**src/rtl/uart_tx_arbiter.sv**
```systemverilog
// uart_tx_arbiter
//   Shares one byte-wide UART transmit engine between NUM_REQ byte producers.
//   An idle arbiter grants the first requester found scanning round-robin from
//   rr_ptr; the winner keeps the engine for up to MAX_BURST bytes, until it
//   flags a last byte, or until it withdraws its request.
//
// Parameters
//   NUM_REQ   number of requesters (2..8)
//   IDX_W     owner/pointer index width, 2**IDX_W >= NUM_REQ
//   MAX_BURST maximum bytes per grant (1..15)
//
// Ports
//   clk       system clock, rising edge
//   reset     asynchronous active-high reset
//   req       per-requester byte available (level, held until ack)
//   req_data  byte of requester i on [8i+7:8i]
//   req_last  byte of requester i ends its packet
//   ack       one-cycle pulse, byte of that requester consumed
//   busy      a grant is held
//   owner     index of the current/last granted requester
//   tx_data   byte presented to the transmit engine
//   tx_start  one-cycle pulse, engine latches tx_data
//   tx_ready  engine idle and able to accept a byte
module uart_tx_arbiter #(
    parameter int NUM_REQ   = 4,
    parameter int IDX_W     = 2,
    parameter int MAX_BURST = 4
) (
    input  logic                 clk,
    input  logic                 reset,
    input  logic [NUM_REQ-1:0]   req,
    input  logic [8*NUM_REQ-1:0] req_data,
    input  logic [NUM_REQ-1:0]   req_last,
    output logic [NUM_REQ-1:0]   ack,
    output logic                 busy,
    output logic [IDX_W-1:0]     owner,
    output logic [7:0]           tx_data,
    output logic                 tx_start,
    input  logic                 tx_ready
);

    typedef enum logic [1:0] {
        sIdle  = 2'd0,
        sIssue = 2'd1,
        sWait  = 2'd2,
        sHold  = 2'd3
    } state_t;

    state_t             r_state;
    logic [NUM_REQ-1:0] r_ack;
    logic               r_tx_start;
    logic [7:0]         r_tx_data;
    logic [IDX_W-1:0]   r_owner;
    logic [IDX_W-1:0]   r_rr_ptr;
    logic [3:0]         r_burst_cnt;
    logic               r_last_seen;

    logic               w_any;
    logic [IDX_W-1:0]   w_sel;
    logic               w_own_req;
    logic               w_own_last;
    logic [7:0]         w_own_data;
    logic [NUM_REQ-1:0] w_own_onehot;
    logic [IDX_W-1:0]   w_rr_next;
    logic               w_burst_full;

    // Round-robin pick: first set req bit at rr_ptr, rr_ptr+1, ... mod NUM_REQ.
    always_comb begin
        logic        found;
        int unsigned k;
        found = 1'b0;
        k     = 0;
        w_sel = '0;
        w_any = |req;
        for (int unsigned i = 0; i < NUM_REQ; i++) begin
            k = (32'(r_rr_ptr) + i) % NUM_REQ;
            if (!found && req[k]) begin
                found = 1'b1;
                w_sel = IDX_W'(k);
            end
        end
    end

    // Signals of the current owner, selected by a loop to keep every index in range.
    always_comb begin
        w_own_req    = 1'b0;
        w_own_last   = 1'b0;
        w_own_data   = '0;
        w_own_onehot = '0;
        for (int unsigned i = 0; i < NUM_REQ; i++) begin
            if (r_owner == IDX_W'(i)) begin
                w_own_req       = req[i];
                w_own_last      = req_last[i];
                w_own_data      = req_data[8*i +: 8];
                w_own_onehot[i] = 1'b1;
            end
        end
    end

    assign w_rr_next    = (r_owner == IDX_W'(NUM_REQ - 1)) ? '0 : r_owner + IDX_W'(1);
    assign w_burst_full = (r_burst_cnt == 4'(MAX_BURST));

    always_ff @(posedge clk or posedge reset) begin
        if (reset) begin
            r_state     <= sIdle;
            r_ack       <= '0;
            r_tx_start  <= 1'b0;
            r_tx_data   <= '0;
            r_owner     <= '0;
            r_rr_ptr    <= '0;
            r_burst_cnt <= '0;
            r_last_seen <= 1'b0;
        end else begin
            r_ack      <= '0;
            r_tx_start <= 1'b0;
            case (r_state)
                sIdle: begin
                    if (w_any) begin
                        r_owner     <= w_sel;
                        r_burst_cnt <= '0;
                        r_state     <= sIssue;
                    end
                end
                sIssue: begin
                    // A withdrawn request wins over tx_ready in the same cycle.
                    if (!w_own_req) begin
                        r_rr_ptr    <= w_rr_next;
                        r_burst_cnt <= '0;
                        r_state     <= sIdle;
                    end else if (tx_ready) begin
                        r_tx_start  <= 1'b1;
                        r_ack       <= w_own_onehot;
                        r_tx_data   <= w_own_data;
                        r_burst_cnt <= r_burst_cnt + 4'd1;
                        r_last_seen <= w_own_last;
                        r_state     <= sHold;
                    end
                end
                // One dead cycle lets the engine drop tx_ready after tx_start.
                sHold: r_state <= sWait;
                sWait: begin
                    if (tx_ready) begin
                        if (r_last_seen || w_burst_full || !w_own_req) begin
                            r_rr_ptr    <= w_rr_next;
                            r_burst_cnt <= '0;
                            r_state     <= sIdle;
                        end else begin
                            r_state <= sIssue;
                        end
                    end
                end
                default: r_state <= sIdle;
            endcase
        end
    end

    assign ack      = r_ack;
    assign tx_start = r_tx_start;
    assign tx_data  = r_tx_data;
    assign owner    = r_owner;
    assign busy     = (r_state != sIdle);

endmodule
```
**config.mk**
```make
export PLATFORM = ihp-sg13g2
export DESIGN_NAME = uart_tx_arbiter
export DESIGN_NICKNAME = d
export VERILOG_FILES = /design/src/rtl/uart_tx_arbiter.sv
export SDC_FILE = /design/constraint.sdc
export NUM_CORES = 1
export LEC_CHECK = 0
export BUFFER_PORTS_ARGS = -buffer_cell sg13g2_buf_4
export CAP_MARGIN = 10
export CORE_UTILIZATION = 25
export CTS_BUF_LIST = sg13g2_buf_16
export CTS_CLUSTER_SIZE = 4
export DETAILED_ROUTE_END_ITERATION = 8
export HOLD_SLACK_MARGIN = 0.15
export PLACE_DENSITY = 0.44
export SLEW_MARGIN = 20
export SYNTH_ARGS = -nofsm -noshare
export SYNTH_HDL_FRONTEND = slang
export SYNTH_SLANG_ARGS = --single-unit
```
**constraint.sdc**
```tcl
create_clock -name clk -period 1.32 [get_ports clk]
set_input_delay 0.132 -clock clk [delete_from_list [all_inputs] [get_ports clk]]
set_output_delay 0.132 -clock clk [all_outputs]
set_load 0.02 [all_outputs]
```
**ihp-sg13g2_excerpts/config.mk**
```make
# From ihp-sg13g2/config.mk (excerpt)
# The design's config.mk overrides what is set with ?=.
export DONT_USE_CELLS += \
sg13g2_lgcp_1 \
sg13g2_sighold \
sg13g2_slgcp_1 \
sg13g2_dfrbp_2
export MIN_ROUTING_LAYER    ?= Metal2
export MAX_ROUTING_LAYER    ?= Metal5
```
**ihp-sg13g2_excerpts/tech.lef**
```lef
# From ihp-sg13g2/lef/sg13g2_tech.lef (excerpt)
LAYER Metal1
  TYPE ROUTING ;
  DIRECTION HORIZONTAL ;
  PITCH 0.42 ;
  WIDTH 0.16 ;
END Metal1
LAYER Metal2
  TYPE ROUTING ;
  DIRECTION VERTICAL ;
  PITCH 0.48 ;
  WIDTH 0.20 ;
END Metal2
LAYER Metal3
  TYPE ROUTING ;
  DIRECTION HORIZONTAL ;
  PITCH 0.42 ;
  WIDTH 0.20 ;
END Metal3
LAYER Metal4
  TYPE ROUTING ;
  DIRECTION VERTICAL ;
  PITCH 0.48 ;
  WIDTH 0.20 ;
END Metal4
LAYER Metal5
  TYPE ROUTING ;
  DIRECTION HORIZONTAL ;
  PITCH 0.42 ;
  WIDTH 0.20 ;
END Metal5
# From ihp-sg13g2/lef/sg13g2_stdcell.lef (excerpt)
SITE CoreSite
  CLASS CORE ;
  SIZE 0.48 BY 3.78 ;
END CoreSite
```
**ihp-sg13g2_excerpts/setRC.tcl**
```tcl
# From ihp-sg13g2/setRC.tcl (excerpt)
# kohm/um and pF/um, for estimates until the routed wires are extracted.
set_layer_rc -layer Metal2 -resistance 2.53519E-03 -capacitance 1.69121E-04
set_layer_rc -layer Metal3 -resistance 1.54329E-03 -capacitance 1.82832E-04
set_layer_rc -layer Metal4 -resistance 6.31424E-04 -capacitance 1.66454E-04
set_layer_rc -layer Metal5 -resistance 6.84051E-04 -capacitance 8.57431E-05
set_wire_rc -signal -resistance 2.07259E-03 -capacitance 1.73072E-04
set_wire_rc -clock -resistance 2.48603E-03 -capacitance 1.44812E-04
```
**ihp-sg13g2_excerpts/cells.lib**
```liberty
/* Excerpt of the cell library that the flow read, with its values unchanged. Cells: for some kinds
   of gate, the type with the most total area after synthesis (run 1). It also covers part of the
   worst setup path after synthesis (run 1). Some of that path's arcs have their delay table, with
   only the index points near the path's slews and loads. Of an arc's conditions, only those that
   set its delay on the path are kept. Everything else is left out. */
/* ihp-sg13g2/lib/sg13g2_stdcell_typ_1p20V_25C.lib */
library (sg13g2_stdcell_typ_1p20V_25C) {
  delay_model : table_lookup;
  capacitive_load_unit (1,pf);
  leakage_power_unit : "1pW";
  time_unit : "1ns";
  voltage_unit : "1V";
  nom_temperature : 25;
  nom_voltage : 1.2;
  operating_conditions (sg13g2_stdcell_typ_1p20V_25C) {
    process : 1;
    temperature : 25;
    voltage : 1.2;
  }
  lu_table_template (TIMING_DELAY_7x7ds1) {
    variable_1 : input_net_transition;
    variable_2 : total_output_net_capacitance;
  }
  cell (sg13g2_a21oi_1) {
    area : 9.072;
    cell_leakage_power : 114.477;
    pin (Y) {
      direction : "output";
      function : "!((A1*A2)+B1)";
      max_capacitance : 0.3;
    }
    pin (A1) {
      direction : "input";
      capacitance : 0.00301392;
    }
    pin (A2) {
      direction : "input";
      capacitance : 0.00304949;
    }
    pin (B1) {
      direction : "input";
      capacitance : 0.00287829;
    }
  }
  cell (sg13g2_and2_2) {
    area : 10.8864;
    pin (X) {
      direction : "output";
      function : "(A*B)";
      max_capacitance : 0.6;
      timing () {
        related_pin : "B";
        timing_sense : positive_unate;
        timing_type : combinational;
        cell_rise (TIMING_DELAY_7x7ds1) {
          index_1 ("0.0186, 0.0966");
          index_2 ("0.001, 0.0468");
          values ( \
            "0.0863817, 0.164218", \
            "0.119986, 0.198528" \
          );
        }
      }
    }
    pin (A) {
      direction : "input";
      capacitance : 0.00253864;
    }
    pin (B) {
      direction : "input";
      capacitance : 0.00255322;
    }
  }
  cell (sg13g2_buf_16) {
    area : 45.36;
    cell_leakage_power : 1385.39;
    pin (X) {
      direction : "output";
      function : "A";
      max_capacitance : 4.8;
      timing () {
        related_pin : "A";
        timing_sense : positive_unate;
        timing_type : combinational;
        cell_rise (TIMING_DELAY_7x7ds1) {
          index_1 ("0.0186, 0.0966");
          index_2 ("0.001, 0.3744");
          values ( \
            "0.0559696, 0.129942", \
            "0.09361, 0.168776" \
          );
        }
      }
    }
    pin (A) {
      direction : "input";
      capacitance : 0.0170499;
    }
  }
  cell (sg13g2_dfrbpq_1) {
    area : 48.9888;
    cell_leakage_power : 510.516;
    pin (Q) {
      direction : "output";
      function : "IQ";
      max_capacitance : 0.3;
      timing () {
        related_pin : "CLK";
        timing_sense : non_unate;
        timing_type : rising_edge;
        cell_fall (TIMING_DELAY_7x7ds1) {
          index_1 ("0.0186, 0.0966");
          index_2 ("0.0234, 0.039, 0.0648");
          values ( \
            "0.209118, 0.243731, 0.300859", \
            "0.246853, 0.281603, 0.338701" \
          );
        }
      }
    }
    pin (CLK) {
      direction : "input";
      capacitance : 0.00276968;
    }
    pin (D) {
      direction : "input";
      capacitance : 0.00141962;
    }
    pin (RESET_B) {
      direction : "input";
      capacitance : 0.00508666;
    }
    ff (IQ,IQN) {
      clear : "RESET_B'";
      clocked_on : "CLK";
      next_state : "D";
    }
  }
  cell (sg13g2_inv_4) {
    area : 10.8864;
    pin (Y) {
      direction : "output";
      function : "!(A)";
      max_capacitance : 1.2;
      timing () {
        related_pin : "A";
        timing_sense : negative_unate;
        timing_type : combinational;
        cell_rise (TIMING_DELAY_7x7ds1) {
          index_1 ("0.0966, 0.174, 0.3294");
          index_2 ("0.001, 0.0936, 0.156");
          values ( \
            "0.031066, 0.126824, 0.17191", \
            "0.0379709, 0.16034, 0.210845", \
            "0.0459545, 0.212193, 0.275806" \
          );
        }
      }
    }
    pin (A) {
      direction : "input";
      capacitance : 0.0112211;
    }
  }
  cell (sg13g2_mux2_1) {
    area : 18.144;
    pin (X) {
      direction : "output";
      function : "(!S*A0)+(S*A1)";
      max_capacitance : 0.3;
      timing () {
        related_pin : "S";
        timing_sense : negative_unate;
        timing_type : combinational;
        when : "(A0 * !A1)";
        cell_fall (TIMING_DELAY_7x7ds1) {
          index_1 ("0.0186, 0.0966");
          index_2 ("0.001, 0.0234");
          values ( \
            "0.138607, 0.204684", \
            "0.171992, 0.237997" \
          );
        }
      }
    }
    pin (A0) {
      direction : "input";
      capacitance : 0.00278055;
    }
    pin (A1) {
      direction : "input";
      capacitance : 0.00288461;
    }
    pin (S) {
      direction : "input";
      capacitance : 0.00505031;
    }
  }
  cell (sg13g2_mux4_1) {
    area : 38.1024;
    cell_leakage_power : 464.975;
    pin (X) {
      direction : "output";
      function : "(A0*(!S0*!S1))+(A1*(S0*!S1))+(A2*(!S0*S1))+(A3*(S0*S1))";
      max_capacitance : 0.3;
    }
    pin (A0) {
      direction : "input";
      capacitance : 0.0027824;
    }
    pin (A1) {
      direction : "input";
      capacitance : 0.00275974;
    }
    pin (A2) {
      direction : "input";
      capacitance : 0.00278105;
    }
    pin (A3) {
      direction : "input";
      capacitance : 0.00284281;
    }
    pin (S0) {
      direction : "input";
      capacitance : 0.00824878;
    }
    pin (S1) {
      direction : "input";
      capacitance : 0.00501805;
    }
  }
  cell (sg13g2_nand2_2) {
    area : 10.8864;
    pin (Y) {
      direction : "output";
      function : "!(A*B)";
      max_capacitance : 0.6;
      timing () {
        related_pin : "B";
        timing_sense : negative_unate;
        timing_type : combinational;
        cell_fall (TIMING_DELAY_7x7ds1) {
          index_1 ("0.0186, 0.0966");
          index_2 ("0.001, 0.0468");
          values ( \
            "0.0335398, 0.133185", \
            "0.0573555, 0.170153" \
          );
        }
      }
    }
    pin (A) {
      direction : "input";
      capacitance : 0.00559162;
    }
    pin (B) {
      direction : "input";
      capacitance : 0.00571313;
    }
  }
}
```
; After elaboration in Yosys (flattened, before gate mapping)
; Cells that the tools add are included.
[totals]
register_bits = 24
in_bits = 43
out_inout_bits = 16
wordCells = 103
[classes]
addsub = 5
n_lt_le_gt_ge = 4
eq_ne = 12
muxes = 54
reduce_logical = 20
[ops]
columns = cell, count
row1 = $mux 4, 8
row2 = $mux 8, 4
row3 = $mux 2, 12
row4 = $mux 1, 23
row5 = $lt 2x3->1 const B, 4
row6 = $pmux 4 s3, 1
row7 = $bmux 1 s2, 4
row8 = $eq 2x2->1 const B, 4
row9 = $ne 2x2->1 const B, 4
row10 = $pmux 2 s4, 1
row11 = $reduce_and 3->1, 2
row12 = $reduce_and 5->1, 1
row13 = $add 2x1->2 const B, 2
row14 = $add 2x2->2 const B, 2
row15 = $add 4x1->4 const B, 1
row16 = $eq 2x1->1 const B, 2
row17 = $eq 4x3->1 const B, 1
row18 = $logic_not 1->1, 4
row19 = $logic_not 2->1, 2
row20 = $pmux 2 s2, 1
row21 = $reduce_and 4->1, 1
row22 = $reduce_bool 2->1, 2
row23 = $reduce_or 4->1, 1
row24 = $logic_and 1x1->1, 3
row25 = other kinds (4), 5

; Depth between registers and ports, before layout
; Gate-level depths: netlist (run 1).
[logic_depth]
word_depth = 12
mapped_depth = 8
mapped_depth_nobuf = 6

; Worst setup path before layout (run 1)
; Ideal clock, no wire load.
[synth_path]
path_kind = reg-to-reg
start = register r_owner[0] (netlist: owner[0])
end = register r_tx_data[0] (netlist: tx_data[0])
setup_time_ns = 0.122
arrival_ns = 1.078
required_time_ns = 1.198
path_slack_ns = 0.120
path_stages_with_launch = 8
n_path_buf = 2
period_less_slack_ns = 1.200
cell_sequence = dfrbpq_1 buf_16 mux4_1 and2_2 nand2_2 inv_4 buf_16 mux2_1
[synth_between]
elab_chain_len = 6
word_cells_on_any_way = 13
cone_classes = 3 x eq/ne / 8 x mux / 2 x reduce/logical
[synth_rtl]
columns = element, line_no
row1 = start: declaration, 53  ; logic [IDX_W-1:0] r_owner;
row2 = start signal: assignment, 119  ; r_owner <= w_sel;
row3 = $logic_not 2->1, 91  ; if (r_owner == IDX_W'(i)) begin
row4 = $mux 1 (4 in a row), 91
row5 = $reduce_and 3->1 (no source line), --
row6 = end signal: assignment, 133  ; r_tx_data <= w_own_data;
row7 = end: declaration, 52  ; logic [7:0] r_tx_data;
; Parallel ways exist; a longest one is shown, timed or not.
; A chain may end at the register's enable or synchronous reset.

; Worst setup path in the final report (run 1)
[layout_path]
start = register r_owner[0] (netlist: owner[0])
end = register r_tx_data[3] (netlist: tx_data[3])
; The elaborated chain is that of the path after synthesis.

; The excerpt's cells in the synthesized netlist (run 1)
[synth_cell_usage]
columns = lib_cell, count, area_um2
row1 = dfrbpq_1, 24, 1175.7
row2 = mux4_1, 10, 381.0
row3 = mux2_1, 13, 235.9
row4 = buf_16, 2, 90.7
row5 = a21oi_1, 9, 81.6
row6 = and2_2, 1, 10.9
row7 = inv_4, 1, 10.9
row8 = nand2_2, 1, 10.9
row9 = other types (17), 64, 527.8
row10 = total, 125, 2525.4

; Slew, load and delay along the worst setup path after synthesis (run 1)
; Ideal clock, no wire load.
[synth_path_start]
path_kind = reg-to-reg
launch_clk_at_ns = 0.0000
[synth_arcs]
columns = lib_cell, pins, edge_in_out, input_slew_ns, load_cap_pF, cell_delay_ns
row1 = dfrbpq_1, CLK -> Q, rise -> fall, 0.0000, 0.0368, 0.2297
row2 = buf_16, A -> X, fall -> fall, 0.1184, 0.0340, 0.1131
row3 = mux4_1, S0 -> X, fall -> rise, 0.0260, 0.0135, 0.2244
row4 = and2_2, B -> X, rise -> rise, 0.0754, 0.0120, 0.1297
row5 = nand2_2, B -> Y, rise -> fall, 0.0439, 0.0273, 0.1008
row6 = inv_4, A -> Y, fall -> rise, 0.1041, 0.0255, 0.0578
row7 = buf_16, A -> X, rise -> rise, 0.0474, 0.0452, 0.0787
row8 = mux2_1, S -> X, rise -> fall, 0.0264, 0.0014, 0.1432
[synth_path_end]
arrival_ns = 1.0775
required_time_ns = 1.1979
path_slack_ns = 0.1204

==> reports/metrics.cfg, run 1 <==
[sta]
rsz0062_at_grt = false
hold_viol = 0
worstMarginPinSlew_ns = 0.250
layout_setup_ws_ns = 0.164
drv_fanout = 0
maxSlewHeadroom_pct = 90.0
skew_ns = 0.00135
final_min_period_over_clock_period_pct = 87.6
max_freq_ghz = 0.865
setup_viol = 0
fin_crit_ns = 1.16
final.setup.tns_ns = 0
drv_slew = 0

[logic_synthesis]
seq_area_frac_synth_pct = 46.6
synth_common_cells = 24 x dfrbpq_1, 14 x inv_1, 13 x mux2_1
yosys_warnings = 1
syn-num-nets = 168
synthTopCellsByArea = dfrbpq_1 47%, mux4_1 15%, mux2_1 9.3%
yosysMostFrequentCell = dfrbpq_1
avgSynthCellArea_um2 = 20.2
synth_top_area_share_pct = 46.6
ys_seq_elements = 24
yosysTopAreaCell = dfrbpq_1
synth_cell_types = 25
synth_ff_type = dfrbpq_1
netlist_area_mm2 = 0.00253
syn_inst = 125

[route]
drcViolationCount = 0
wl_um = 5800
wl_per_cell_um = 29.9
drt_iter0_markers = 57
vias_per_cell = 5.85
first_pass_iters = 6
num_vias = 1134
drtAntennaViolNets = 0

[placed_design]
dp_hpwl_um = 4950
gp_congestion = 0.501
io_buffer_count = 58
dp_slack_ns = 0.0606
dpl.cell_count = 189
dpl_cell_area_mm2 = 0.00334

[critical_path]
cp.buffers_inverters = 2
critPathTopFamily = buffers and inverters
path_class = flop to flop
max_stage_delay_ns = 0.28
crit_chain = buf_1, buf_1, mux4_1, mux2_1
crit_arrival_ns = 1.17
crit_fanout = 8
cp_slowest_cell = mux4_1
crit_top_cell = buf_1
crit_path_end_kind = flop
critPathRequiredTime_ns = 1.34
cp-start-kind = flop

[global_route]
grt_pass1_wl_um = 8870
grt_start_max_net_pins = 9
grtUsageTotal_pct = 4.49
antenna_found_initial = 0
overflow = 0
grt_pass1_vias = 1241

[clock_network]
clk_pin_slew_ns = 0.02
insertion_delay_ns = 0.13
cts_buffer_depth = 2
cts_root_buffer = buf_16
cts_setup_buffers = 0
cts_tree = built
cts_num_sinks = 24
htreeDepth = 2
numCtsBuffers = 5

[status]
status = completed

[die]
io_pins = 59
taps = 0
core.rowCount = 26
die_area_mm2 = 0.0184
core-area_mm2 = 0.00981
initial_utilization_pct = 25.7
die_y_um = 136
die_x_um = 136

[worst_hold_path]
min_path_type = input pin to flop

[power]
power_density_mw_per_mm2 = 1040
total_power_mw = 3.71
p_leak_nw = 420
ir_drop_mv = 6.12

[finish]
stdcell_count = 194
area_growth_pct = 41.3
final_cell_area_mm2 = 0.00357
num_antenna_cells = 0
fin_nets = 239
drive_above_1_share_pct = 35.1
multiInputGateArea_mm2 = 0.00115
fillers = 615
seq_area_mm2 = 0.00118

[flow_run]
maxCapViolations = 0

cells by family after synthesis:
group,synth area share (%)
DFF,46.6
AOI/OAI and AO/OA,9.76
muxes,24.4
buffers and inverters,7.97
and+or+nand+nor,10.7
xor gates and xnor gates,0.575
report_power, final:
group / internal (mW) / total [mW] / switching (mW)
sequential: 1.39 / 1.54 / 0.150
clock: 0.551 / 0.761 / 0.210
combinational: 0.788 / 1.40 / 0.616
worst reg2reg max path, stage delays in order, from the launching register on:
cell and delay (ns):
dfrbpq_1 0.20, buf_1 0.21, buf_1 0.24, mux4_1 0.28, mux2_1 0.12
through the flow:
step | hold slack [ns] | util [%]
floorplan | 0.209 | -
finish | 0.160 | 36.4
detailed placement | 0.302 | 34.0
global placement | 0.305 | 34.0
CTS | 0.156 | 36.4
global route | 0.157 | 36.4
path summary, 6_finish.rpt:
check	startpoint	to	slack, ns	cells past startpoint
max	owner[0]	tx_data[3]	0.16	4
min	tx_ready	r_state[1]	0.16	2
max reg2reg	owner[0]	tx_data[3]	0.16	4
min reg2reg	r_last_seen	r_last_seen	0.31	1
max in group asynchronous	reset	owner[0]	0.72	3
min in group asynchronous	reset	tx_data[2]	0.30	2
flip-flops by register name, summed over array words and instances, names as in the netlist:
signal	cells
tx_start	1
tx_data	8
ack	4
r_burst_cnt	4
r_last_seen	1
r_rr_ptr	2
owner	2
r_state	2
cell usage in the layout, fill, tap and decap left out, drive strengths merged:
cell type / instances
buf: 74
dfrbpq: 24
inv: 15
mux2: 13
mux4: 10
a21oi: 9
nor2: 8
o21ai: 8
nand2: 7
a22oi: 6
nor3: 4
nor2b: 3
nand2b: 3
nand3: 2
or2: 2
and2: 2
a21o: 1
nor4: 1
xor2: 1
a221oi: 1
area by class of cell:
type,instances,share of cell area [%]
Multi-Input combinational cell,81,32.2
Clock buffer,5,6.35
Sequential cell,24,32.9
Inverter,15,2.44
Timing Repair Buffer,69,26.1
per-layer routing:
layer   vias to the layer above  global-route usage [%]  routed length, um
Metal5                        -                       0                  0
Metal4                        0                       0                 22
Metal3                        8                    7.42               2800
Metal2                      508                    10.9               2980
Metal1                      618                       -                  -
what timing repair did:
action	4_1_cts	5_1_grt
endpoints found under the setup margin	0	1
hold buffers	0	0
gates resized for setup	0	1
(Power assumes the default switching activity.)
==> inputs of run 2 (changes only) <==
--- a/config.mk
+++ b/config.mk
@@ -5,6 +5,7 @@
 export SDC_FILE = /design/constraint.sdc
 export NUM_CORES = 1
 export LEC_CHECK = 0
+export ABC_AREA = 1
 export BUFFER_PORTS_ARGS = -buffer_cell sg13g2_buf_4
 export CAP_MARGIN = 10
 export CORE_UTILIZATION = 25
==> reports/metrics.cfg, run 2 <==
[placed_design]
dpl_cell_area_mm2 = 0.00366  ; +9.6%
gp_congestion = 0.464  ; -7.4%
dpl.cell_count = 279  ; +48%
dp_hpwl_um = 5490  ; +11%
io_buffer_count = 58  ; unchanged

[global_route]
overflow = 0  ; unchanged
grtUsageTotal_pct = 4.76  ; +0.27 points
grt_start_max_net_pins = 9  ; unchanged
grt_pass1_wl_um = 10300  ; +16%
antenna_found_initial = 0  ; unchanged
grt_pass1_vias = 1671  ; +35%

[sta]
hold_ws_ns = 0.236  ; +0.0756 ns
maxSlewHeadroom_pct = 90.9  ; +0.83 points
max_freq_ghz = 0.879  ; +1.7%
hold_viol = 0  ; unchanged
rsz0062_at_grt = false
final_min_period_over_clock_period_pct = 86.2  ; -1.5 points
final.setup.tns_ns = 0  ; unchanged
drv_slew = 0  ; unchanged
worstMarginPinSlew_ns = 0.229  ; -0.0208 ns
skew_ns = 0.00129  ; -0.0000549 ns
fin_crit_ns = 1.14  ; -0.0191 ns
drv_fanout = 0  ; unchanged
setup_viol = 0  ; unchanged

[power]
ir_drop_mv = 7.02  ; +15%
power_density_mw_per_mm2 = 995  ; -4.3%
p_leak_nw = 442  ; +5.1%
total_power_mw = 3.91  ; +5.5%

[clock_network]
cts_buffer_depth = 2  ; unchanged
clk_pin_slew_ns = 0.02  ; about the same
numCtsBuffers = 5  ; unchanged
cts_tree = built
cts_root_buffer = buf_16
insertion_delay_ns = 0.14  ; about the same
cts_num_sinks = 24  ; unchanged
cts_hold_buf = 0  ; unchanged
htreeDepth = 2  ; unchanged

[route]
drt_iter0_markers = 56  ; -1.8%
wl_um = 6570  ; +13%
vias_per_cell = 5.49  ; -6.1%
num_vias = 1581  ; +39%
drcViolationCount = 0  ; unchanged
wl_per_cell_um = 22.8  ; -24%
drtAntennaViolNets = 0  ; unchanged
first_pass_iters = 4  ; -2

[logic_synthesis]
synthTopCellsByArea = dfrbpq_1 43%, nand2_1 12%, nor2_1 9.4%
yosys_warnings = 1  ; unchanged
syn-num-nets = 253  ; +51%
syn_inst = 210  ; +68%
avgSynthCellArea_um2 = 12.9  ; -36%
synth_cell_types = 22  ; -12%
ys_seq_elements = 24  ; unchanged
synth_ff_type = dfrbpq_1
synth_common_cells = 44 x nand2_1, 35 x nor2_1, 24 x dfrbpq_1
yosysTopAreaCell = dfrbpq_1
yosysMostFrequentCell = nand2_1
netlist_area_mm2 = 0.00271  ; +7.5%
seq_area_frac_synth_pct = 43.3  ; -3.2 points
synth_top_area_share_pct = 43.3  ; -3.2 points

[die]
taps = 0  ; unchanged
core.rowCount = 27  ; +3.8%
io_pins = 59  ; unchanged
initial_utilization_pct = 25.7  ; -0.088 points
die_y_um = 139  ; +2.7%
die_x_um = 139  ; +2.7%
core-area_mm2 = 0.0106  ; +7.8%
die_area_mm2 = 0.0194  ; +5.5%

[critical_path]
critPathRequiredTime_ns = 1.33  ; about the same
crit_top_cell = nor2_2
worstRegToRegCells = 10  ; +6
cp.buffers_inverters = 2  ; unchanged
crit_path_end_kind = flop
crit_start = owner[1]
crit_chain = inv_1, nand3_1, nand2_1, nor2_2, nor2_2, nand2_2, nor2_2, buf_2, nor2_1, a21oi_1
r2r_end = tx_data[7]
path_class = flop to flop
cp_slowest_cell = dfrbpq_1
regToRegStartpoint = owner[1]
crit_arrival_ns = 1.15  ; -0.02 ns
cp-start-kind = flop
cp_num_cells = 10  ; +6
max_stage_delay_ns = 0.24  ; -0.04 ns
r2r_setup_slack_ns = 0.18  ; +0.02 ns
critPathTopFamily = simple AND/OR/NAND/NOR gates
crit_fanout = 8  ; unchanged
critPathCapture = tx_data[7]

[finish]
stdcell_count = 288  ; +48%
num_antenna_cells = 0  ; unchanged
mostFrequentLayoutCells = 58 x buf_4, 44 x nand2_1, 35 x nor2_1
largest_register_ffs = 8  ; unchanged
fin_nets = 333  ; +39%
drive_above_1_share_pct = 26.4  ; -8.7 points
area_growth_pct = 45.0
final_cell_area_mm2 = 0.00394  ; +10%
final_common_cell = buf_4

[worst_hold_path]
min_path_type = input pin to flop

[flow_run]
maxCapViolations = 0  ; unchanged

[status]
status = completed

-- run 2: cell count changes after synthesis, moves of 8 or more --
cell | before | now
nand2_1 | 6 | 44
nor2_1 | 8 | 35
mux2_1 | 13 | 0
a22oi_1 | 6 | 18
mux4_1 | 10 | 0
nand3_1 | 2 | 12
and2_1 | 1 | 9
inv_1 | 14 | 22
-- run 2: cell families (layout without fill, tap and decap cells) --
kind of cell | Yosys count | in the layout | share of synthesized area (%)
buffers and inverters | 27 | 105 | 6.15
flip-flops | 24 | 24 | 43.3
AND/OR/NAND/NOR | 119 | 119 | 35.2
AO/OA/AOI/OAI | 36 | 36 | 13.2
XOR/XNOR | 4 | 4 | 2.14
-- run 2: layout make-up --
cell class	instances	area, um^2
inverter	23	127
fill	700	6650
sequential	24	1180
timing repair buffer	77	1030
multi-input combinational	159	1370
clock buffer	5	227
-- run 2: per-stage QoR --
stage / setup slack (ns) / utilization, %
6_report: 0.183 / 37.2
5_1_grt: 0.0148 / 37.2
4_1_cts: 0.0485 / 36.7
3_5_place_dp: 0.0616 / 34.6
3_3_place_gp: 0.114 / 34.6
2_1_floorplan: 0.251 / -
-- run 2: how the worst min path moves through the flow --
stage / start / to / slack, ns / cells past startpoint
CTS: tx_ready / r_state[1] / 0.23 / 4
detailed placement: tx_data[2] / tx_data[2] / 0.30 / 2
global route: tx_ready / r_state[1] / 0.24 / 4
global placement: tx_data[6] / tx_data[6] / 0.30 / 2
floorplan: tx_ready / r_state[1] / 0.28 / 3
finish: tx_ready / r_state[1] / 0.24 / 4
-- run 2: per-layer routing --
layer / track usage (%) / wire, um
Metal4: 0 / 44
Metal2: 10.5 / 3310
Metal5: 0 / 0
Metal3: 8.71 / 3220
-- run 2: tightest hold or removal path, delay by kind of cell --
kind	cells	cell delay [ns]
AND/OR/NAND/NOR	2	0.09
buffers and inverters	2	0.11
-- run 2: power by group --
part | switching, mW | internal (mW)
clock | 0.222 | 0.551
combinational | 0.897 | 0.745
sequential | 0.144 | 1.35
total | 1.26 | 2.65
-- run 2: repair_timing --
action,in CTS,in global routing
setup buffers,0,4
setup endpoints to repair,0,11
gates resized for setup,0,3
==> inputs of run 3 (changes only) <==
--- a/config.mk
+++ b/config.mk
@@ -13,7 +13,7 @@
 export CTS_CLUSTER_SIZE = 4
 export DETAILED_ROUTE_END_ITERATION = 8
 export HOLD_SLACK_MARGIN = 0.15
-export PLACE_DENSITY = 0.44
+export PLACE_DENSITY = 0.53
 export SLEW_MARGIN = 20
 export SYNTH_ARGS = -nofsm -noshare
 export SYNTH_HDL_FRONTEND = slang
==> reports/metrics.cfg, run 3 (same netlist as run 2, synthesis figures left out) <==
[status]
status = completed

[sta]
max_freq_ghz = 0.876  ; -0.41%
worstMarginPinSlew_ns = 0.291  ; +0.0617 ns
layout_setup_ws_ns = 0.178  ; -0.00468 ns
final.setup.tns_ns = 0  ; unchanged
setup_viol = 0  ; unchanged
final_min_period_over_clock_period_pct = 86.5  ; +0.35 points
hold_ws_ns = 0.224  ; -0.0120 ns
skew_ns = 0.00206  ; +0.000770 ns
maxSlewHeadroom_pct = 88.4  ; -2.5 points
fin_crit_ns = 1.14  ; +0.00467 ns
hold_viol = 0  ; unchanged
drv_fanout = 0  ; unchanged
drv_slew = 0  ; unchanged
rsz0062_at_grt = false

[worst_hold_path]
min_path_type = input pin to flop
holdPathStages = 3  ; -1

[route]
drcViolationCount = 0  ; unchanged
vias_per_cell = 5.40  ; -1.6%
wl_metal4_um = 101  ; +130%
wl_metal2_um = 3240  ; -2.0%
wl_per_cell_um = 22.2  ; -2.9%
first_pass_iters = 4  ; unchanged
drt_iter0_markers = 74  ; +32%
wl_metal3_um = 2930  ; -9.0%
wl_um = 6270  ; -4.6%
top_layer = Metal4
drtAntennaViolNets = 0  ; unchanged
num_vias = 1528  ; -3.4%

[critical_path]
critPathTopFamily = simple AND/OR/NAND/NOR gates
worstRegToRegCells = 10  ; unchanged
max_stage_delay_ns = 0.22  ; -0.02 ns
crit_top_cell = nor2_2
r2r_setup_slack_ns = 0.18  ; about the same
crit_fanout = 8  ; unchanged
cp.buffers_inverters = 2  ; unchanged
critPathRequiredTime_ns = 1.33  ; about the same
r2r_end = tx_data[7]
crit_path_end_kind = flop
critPathCapture = tx_data[7]
cp-start-kind = flop
crit_arrival_ns = 1.15  ; about the same
crit_chain = inv_1, nand3_1, nand2_1, nor2_2, nor2_2, nand2_2, nor2_2, buf_2, nor2_1, a21oi_1
path_class = flop to flop
cp_num_cells = 10  ; unchanged
regToRegStartpoint = owner[0]
crit_start = owner[0]
cp_slowest_cell = dfrbpq_2

[placed_design]
dpl.cell_count = 276  ; -1.1%
dp_hpwl_um = 5370  ; -2.2%
dp_slack_ns = 0.0801  ; +0.0185 ns
gp_congestion = 0.496  ; +7.0%
dpl_cell_area_mm2 = 0.00361  ; -1.4%
io_buffer_count = 58  ; unchanged

[finish]
largest_register_ffs = 8  ; unchanged
stdcell_count = 283  ; -1.7%
final_common_cell = buf_4
mostFrequentLayoutCells = 58 x buf_4, 44 x nand2_1, 35 x nor2_1
final_cell_area_mm2 = 0.00385  ; -2.1%
fin_nets = 328  ; -1.5%
area_growth_pct = 42.0
final_util_pct = 36.4  ; -0.77 points
num_antenna_cells = 0  ; unchanged
drive_above_1_share_pct = 26.5  ; +0.11 points
fillers = 699  ; -0.14%

[clock_network]
cts_tree = built
htreeDepth = 2  ; unchanged
cts_hold_buf = 0  ; unchanged
cts_root_buffer = buf_16
numCtsBuffers = 5  ; unchanged
cts_num_sinks = 24  ; unchanged
clk_pin_slew_ns = 0.02  ; about the same
cts_buffer_depth = 2  ; unchanged
insertion_delay_ns = 0.13  ; about the same

[flow_run]
maxCapViolations = 0  ; unchanged

[global_route]
grt_pass1_vias = 1657  ; -0.84%
grtUsageTotal_pct = 4.62  ; -0.15 points
grt_start_max_net_pins = 9  ; unchanged
grt_pass1_wl_um = 10100  ; -1.5%
overflow = 0  ; unchanged
antenna_found_initial = 0  ; unchanged

[die]
initial_utilization_pct = 25.7  ; unchanged
io_pins = 59  ; unchanged
core-area_mm2 = 0.0106  ; unchanged
taps = 0  ; unchanged
die_y_um = 139  ; unchanged
die_x_um = 139  ; unchanged
core.rowCount = 27  ; unchanged
die_area_mm2 = 0.0194  ; unchanged

[power]
power_density_mw_per_mm2 = 990  ; -0.47%
ir_drop_mv = 10.8  ; +54%
p_leak_nw = 444  ; +0.55%
total_power_mw = 3.82  ; -2.5%

## run 3: cell types whose count changed in the layout (fill, tap and decap cells not counted)
cell / change
buf_8: -3
dfrbpq_1: -1
dfrbpq_2: +1
buf_1: -3
buf_2: +1
## run 3: worst min-delay path: stages
cell    delay, ns
buf_4        0.06
inv_1        0.06
nor2_2       0.06
## run 3: worst min path at each step
stage / from / endpoint / slack, ns
after floorplan: tx_ready / r_state[1] / 0.28
after global placement: tx_data[1] / tx_data[1] / 0.29
after detailed placement: tx_data[6] / tx_data[6] / 0.30
after CTS: tx_ready / r_state[1] / 0.24
after global routing: tx_ready / tx_start / 0.24
final: tx_ready / tx_start / 0.22
## run 3: final cells by class
type	instances	area, um^2	share of cell area, %
multi-input combinational	159	1370	35.6
sequential	24	1180	30.6
timing repair buffer	72	949	24.6
clock buffer	5	227	5.89
inverter	23	127	3.30
## run 3: timing repair
item,CTS,global route
setup endpoints to repair,0,9
setup buffers,0,2
resized for setup,0,2
## run 3: power by group
group          switching [mW]  internal [mW]
clock                   0.204          0.551
sequential              0.140           1.36
combinational           0.876          0.687
## run 3: per-layer routing
metal	GRT usage, %	up-vias
Metal5	0	-
Metal4	0	0
Metal3	8.00	23
Metal2	10.8	648
Metal1	-	857
